===== src/rtl/mem_stage_dcache.sv =====
// MEM pipeline stage with MEM/WB register. Loads and stores are served from a
// direct-mapped, write-through, no-write-allocate cache of one-word lines.
// A small FSM talks to main memory over a level req / one-cycle ack handshake.
//
// Memory handshake: memReq is a level raised in the cycle the access is
// recognised and held until (and including) the cycle memAck is high. memWe,
// memAddr and memWData are valid whenever memReq is high. memAck while the
// FSM is not waiting in FILL/WRITE is ignored.
// dbg_state: 0=IDLE 1=FILL 2=WRITE 3=DONE.
module mem_stage_dcache #(
    parameter int IDX_BITS = 4
) (
    input  logic        clock,
    input  logic        reset,
    input  logic [31:0] ALUResult,
    input  logic [31:0] readData2,
    input  logic [4:0]  writeReg,
    input  logic        MemRead,
    input  logic        MemWrite,
    input  logic        Branch,
    input  logic        RegWrite,
    input  logic        MemToReg,
    input  logic        zeroFlag,
    output logic        memReq,
    output logic        memWe,
    output logic [31:0] memAddr,
    output logic [31:0] memWData,
    input  logic [31:0] memRData,
    input  logic        memAck,
    output logic        stall,
    output logic        PCSrc,
    output logic        cacheHit,
    output logic [31:0] readDataOut,
    output logic [31:0] ALUResultOut,
    output logic [4:0]  writeRegOut,
    output logic        RegWriteOut,
    output logic        MemToRegOut,
    output logic [1:0]  dbg_state
);
    localparam int TAG_BITS = 30 - IDX_BITS;
    localparam int LINES    = 1 << IDX_BITS;

    typedef enum logic [1:0] {S_IDLE, S_FILL, S_WRITE, S_DONE} state_t;

    state_t state_q, state_d;

    logic [LINES-1:0]    valid_q, valid_d;
    logic [TAG_BITS-1:0] tag_q  [LINES];
    logic [31:0]         data_q [LINES];

    logic [31:0] fill_buf_q, fill_buf_d;
    logic [31:0] rd_data_q, rd_data_d;
    logic [31:0] alu_res_q, alu_res_d;
    logic [4:0]  wr_reg_q, wr_reg_d;
    logic        reg_write_q, reg_write_d;
    logic        mem_to_reg_q, mem_to_reg_d;

    logic [IDX_BITS-1:0] idx;
    logic [TAG_BITS-1:0] tag;
    logic                is_read;
    logic                is_write;
    logic                hit;

    logic                arr_we;
    logic [31:0]         arr_data_d;
    logic                capture;
    logic [31:0]         load_data;

    assign idx      = ALUResult[IDX_BITS+1:2];
    assign tag      = ALUResult[31:IDX_BITS+2];
    // A combined read+write is a write; the read half is dropped.
    assign is_write = MemWrite;
    assign is_read  = MemRead & ~MemWrite;
    assign hit      = valid_q[idx] && (tag_q[idx] == tag);

    assign cacheHit  = (MemRead | MemWrite) & hit;
    assign memAddr   = {ALUResult[31:2], 2'b00};
    assign memWData  = readData2;
    assign PCSrc     = Branch & zeroFlag & ~stall;
    assign dbg_state = state_q;

    assign readDataOut  = rd_data_q;
    assign ALUResultOut = alu_res_q;
    assign writeRegOut  = wr_reg_q;
    assign RegWriteOut  = reg_write_q;
    assign MemToRegOut  = mem_to_reg_q;

    // Next-state, handshake outputs, cache update and MEM/WB load decisions.
    always_comb begin
        state_d    = state_q;
        valid_d    = valid_q;
        fill_buf_d = fill_buf_q;
        arr_we     = 1'b0;
        arr_data_d = readData2;
        stall      = 1'b0;
        memReq     = 1'b0;
        memWe      = 1'b0;
        capture    = 1'b0;
        load_data  = 32'h0;
        case (state_q)
            S_IDLE: begin
                if (is_write) begin
                    stall  = 1'b1;
                    memReq = 1'b1;
                    memWe  = 1'b1;
                    // Write-through: refresh the line only if it already holds this word.
                    arr_we  = hit;
                    state_d = S_WRITE;
                end else if (is_read && !hit) begin
                    stall   = 1'b1;
                    memReq  = 1'b1;
                    state_d = S_FILL;
                end else begin
                    capture   = 1'b1;
                    load_data = is_read ? data_q[idx] : 32'h0;
                end
            end
            S_FILL: begin
                stall  = 1'b1;
                memReq = 1'b1;
                if (memAck) begin
                    valid_d[idx] = 1'b1;
                    arr_we       = 1'b1;
                    arr_data_d   = memRData;
                    fill_buf_d   = memRData;
                    state_d      = S_DONE;
                end
            end
            S_WRITE: begin
                stall  = 1'b1;
                memReq = 1'b1;
                memWe  = 1'b1;
                if (memAck) begin
                    state_d = S_DONE;
                end
            end
            default: begin
                // DONE: the held EX/MEM contents retire into MEM/WB.
                capture   = 1'b1;
                load_data = is_read ? fill_buf_q : 32'h0;
                state_d   = S_IDLE;
            end
        endcase
    end

    // MEM/WB next values: full capture when not stalled, bubble otherwise.
    always_comb begin
        rd_data_d    = rd_data_q;
        alu_res_d    = alu_res_q;
        wr_reg_d     = wr_reg_q;
        reg_write_d  = 1'b0;
        mem_to_reg_d = 1'b0;
        if (capture) begin
            rd_data_d    = load_data;
            alu_res_d    = ALUResult;
            wr_reg_d     = writeReg;
            reg_write_d  = RegWrite;
            mem_to_reg_d = MemToReg;
        end
    end

    // State, valid bits, fill buffer and MEM/WB register with synchronous reset.
    always_ff @(posedge clock) begin
        if (reset) begin
            state_q      <= S_IDLE;
            valid_q      <= '0;
            fill_buf_q   <= 32'h0;
            rd_data_q    <= 32'h0;
            alu_res_q    <= 32'h0;
            wr_reg_q     <= 5'h0;
            reg_write_q  <= 1'b0;
            mem_to_reg_q <= 1'b0;
        end else begin
            state_q      <= state_d;
            valid_q      <= valid_d;
            fill_buf_q   <= fill_buf_d;
            rd_data_q    <= rd_data_d;
            alu_res_q    <= alu_res_d;
            wr_reg_q     <= wr_reg_d;
            reg_write_q  <= reg_write_d;
            mem_to_reg_q <= mem_to_reg_d;
        end
    end

    // Tag/data arrays carry no reset; the valid bits alone qualify them.
    always_ff @(posedge clock) begin
        if (!reset && arr_we) begin
            tag_q[idx]  <= tag;
            data_q[idx] <= arr_data_d;
        end
    end
endmodule


===== config.mk =====
export PLATFORM = asap7
export DESIGN_NAME = mem_stage_dcache
export DESIGN_NICKNAME = d
export VERILOG_FILES = /design/src/rtl/mem_stage_dcache.sv
export SDC_FILE = /design/constraint.sdc
export NUM_CORES = 1
export LEC_CHECK = 0
export ABC_AREA = 1
export BUFFER_PORTS_ARGS = -buffer_cell BUFx2_ASAP7_75t_R
export CORE_AREA = 1 1 56.7 40.2
export CORNER = BC
export DETAILED_ROUTE_END_ITERATION = 6
export DIE_AREA = 0 0 57.7 41.2
export PLACE_DENSITY = 0.72
export SLEW_MARGIN = 30
export SYNTH_ARGS = -nofsm -noshare
export SYNTH_HDL_FRONTEND = slang
export SYNTH_SLANG_ARGS = --single-unit

===== constraint.sdc =====
# times in ps, capacitances in fF
create_clock -name clock -period 888 [get_ports clock]
set_clock_uncertainty 15 [all_clocks]
set_input_delay 88.8 -clock clock [delete_from_list [all_inputs] [get_ports clock]]
set_output_delay 88.8 -clock clock [all_outputs]
set_load 5 [all_outputs]

==> metrics.csv <==
stage;metric;value;unit
placed_design;portBuffers;249;
timing;setup_violations;0;
timing;finalCriticalPeriod;710;ps
run_status;status;finished with violations;
cells_and_area;regArea;306;um^2
routing;m3WireLength;12500;um
routing;wl;27600;um
routing;ant_nets;0;
yosys;synth_top_area_share;26.7;%
cells_and_area;fillers;9634;
power;powerDensity;4540;nW/um^2
yosys;synth_area_leaders;DFFHQNx1, NAND3x2, OAI21x1;
routing;via_count;67800;
routing;drc;0;
power;leakage;739;nW
worst_setup_path;cp.arrival;606;ps
cells_and_area;final_cells;7886;
cells_and_area;area_growth;-0.757;%
clock_network;cts_tree;done;
hold_path;hold_path.class;primary input to register;
yosys;yosys.area.top_type;DFFHQNx1;
yosys;ys_seq_area_share;26.7;%
die;die-area;2380;um^2
timing;report.final.slew_viol_count;66;
yosys;async_reset_ff_share;0;%
cells_and_area;postLayoutCoreUtil;52.5;%
routing;drt-initial-drc-count;1059;
timing;finalHoldViolations;0;
timing;tightest_slew;340;ps
die;start_util;52.9;%
yosys;synth_area;1150;um^2
yosys;synthFlopType;DFFHQNx1;
die;fp.coreArea;2160;um^2
routing;route.m4.wl;4260;um
timing;grt_setup_unrepaired;false;
timing;tns;0;ps
die;rows;144;
placed_design;gp_congestion;0.587;
yosys;synth_most_common_cell;OAI21x1;
clock_network;clock-sinks;1049;
global_routing;grt_pass1_wl;39400;um
worst_setup_path;startpoint_type;primary input;
timing;maxSlewHeadroom;-6.16;%
worst_setup_path;crit_path_start;ALUResult[2];
clock_network;cts_resized;0;
clock_network;clock_latency;88;ps
yosys;syn_area_per_cell;0.151;um^2
worst_setup_path;required;784;ps
clock_network;cts_buffer_depth;3;
hold_path;min_from;RegWrite;
worst_setup_path;critPathMaxFanout;47;
power;ir_worst_vdd;3.09;mV
yosys;synth.top_cells.by_count;OAI21x1, INVx1, DFFHQNx1, NAND2x2, NAND3x2;
timing;fin_crit_sh;80.0;%
clock_network;cts.clk_slew.worst_paths;16;ps
placed_design;place_inst;7767;
yosys;yosysWarningCount;1;
worst_setup_path;reg2reg_from;dbg_state[0]$_SDFFE_PP0P_;
cells_and_area;multi_input_area;687;um^2
run_status;violations;slew limit;
clock_network;h-tree-depth;2;
clock_network;numCtsBuffers;54;
routing;highest_layer;M6;
job;maxCapViolCount;0;
die;top_level_ports;252;
cells_and_area;diodes;0;
routing;vias_per_cell;8.60;
global_routing;track_usage;13.7;%
die;dieHeight;41.2;um
routing;wl_m2;10500;um
die;fp.dieW;57.7;um
placed_design;place_hpwl;17100;um
yosys;synth_seq_cells;1049;
global_routing;grt_pass1_vias;58800;
routing;drt-pass1-iter-count;5;
clock_network;holdBufCountCts;9;
cells_and_area;drive_gt1_share;34.5;%
clock_network;postCtsSetupBuffers;0;
global_routing;grt-ovfl-total;0;
global_routing;grt_max_degree;128;
clock_network;cts-root-buf;BUFx16f;
power;power;5.17;mW
cells_and_area;final_net_count;7519;
timing;fmax;1410;MHz
routing;wire_per_inst;3.50;um
yosys;synth_cell_types;41;
yosys;syn_inst;7599;
worst_setup_path;crit_path_end_kind;output pin;
cells_and_area;postLayoutCellArea;1140;um^2
worst_setup_path;critPathKind;primary input to output pin;
placed_design;placed_area;1100;um^2
-- cells in the final DEF (no fill, tap or decap), drive strengths merged, types with 2 or more instances in the layout --
cell type,instances
AND2,89
AND3,7
AO21,60
AO22,215
AO221,60
AOI21,237
AOI211,6
BUF,621
CKINVDC,4
DFFHQN,1049
INV,1123
NAND2,1240
NAND3,952
NOR2,448
NOR3,19
OA21,124
OA22,3
OAI21,1152
OAI22,5
OR2,7
OR4,12
TIELO,2
XNOR2,3
XOR2,12
-- state kept, by name, indices dropped and copies added, names as in the netlist --
signal / flops
data_q: 512
tag_q: 416
ALUResultOut: 32
fill_buf_q: 32
readDataOut: 32
valid_q: 16
writeRegOut: 5
dbg_state: 2
MemToRegOut: 1
RegWriteOut: 1
-- path summary, 6_finish.rpt --
check                             to  slack (ps)  cells after the start
min           RegWriteOut$_SDFF_PP0_          12                      3
max                           memReq         178                     19
max reg2reg  data_q[4][18]$_DFFE_PP_         319                      9
min reg2reg  valid_q[2]$_SDFFE_PP0P_          23                      1
-- cell type report --
type,instances,share of cell area (%)
sequential,1049,26.9
tie,2,0.00769
multi-input combinational,4653,60.5
timing repair buffer,535,4.47
inverter,1114,4.35
tap,434,1.11
clock inverter,13,0.233
clock buffer,86,2.45
-- report_power, final --
group / internal (mW) / switching (mW) / total (mW)
sequential: 2.10 / 0.0756 / 2.18
clock: 0.948 / 0.706 / 1.65
combinational: 0.410 / 0.924 / 1.33
total: 3.46 / 1.70 / 5.17
-- metrics by stage --
stage / worst slack, ps / hold WS [ps]
finish: 178 / 11.5
global route: 182 / 6.87
detailed placement: 234 / 21.9
floorplan: 416 / 19.9
CTS: 254 / 3.35
global placement: 233 / 22.6
-- routing by layer --
layer | vias to the layer above | global-route usage [%]
M4 | 329 | 4.73
M6 | 0 | 0
M5 | 6 | 1.08
M1 | 23100 | -
M3 | 5001 | 25.7
M2 | 39400 | 35.6
M7 | - | 0
-- critical path, stage by stage --
cell and delay, ps:
BUFx6f 21, INVx8 28, BUFx16f 28, BUFx6f 51
NOR2x1 14, OAI21x1 11, AOI21x1 15, NOR2x1 17
AOI21x1 21, INVx1 13, NAND2x1 19, NOR2x1 11
NAND2x1 10, NOR2x1 14, NAND2x2 15, OAI21x1 16
AOI21x1 28, BUFx6f 28, BUFx2 32
-- logic make-up (layout without fill, tap and decap cells) --
kind of cell | Yosys count | count (layout) | synth area share [%]
buffers and inverters | 1896 | 1748 | 13.4
other | 1 | 2 | 0.00382
AO/OA/AOI/OAI | 1864 | 1864 | 19.1
flip-flops | 1049 | 1049 | 26.7
AND/OR/NAND/NOR | 2774 | 2774 | 40.5
XOR/XNOR | 15 | 15 | 0.215
Power figures use the tool's default switching activity.
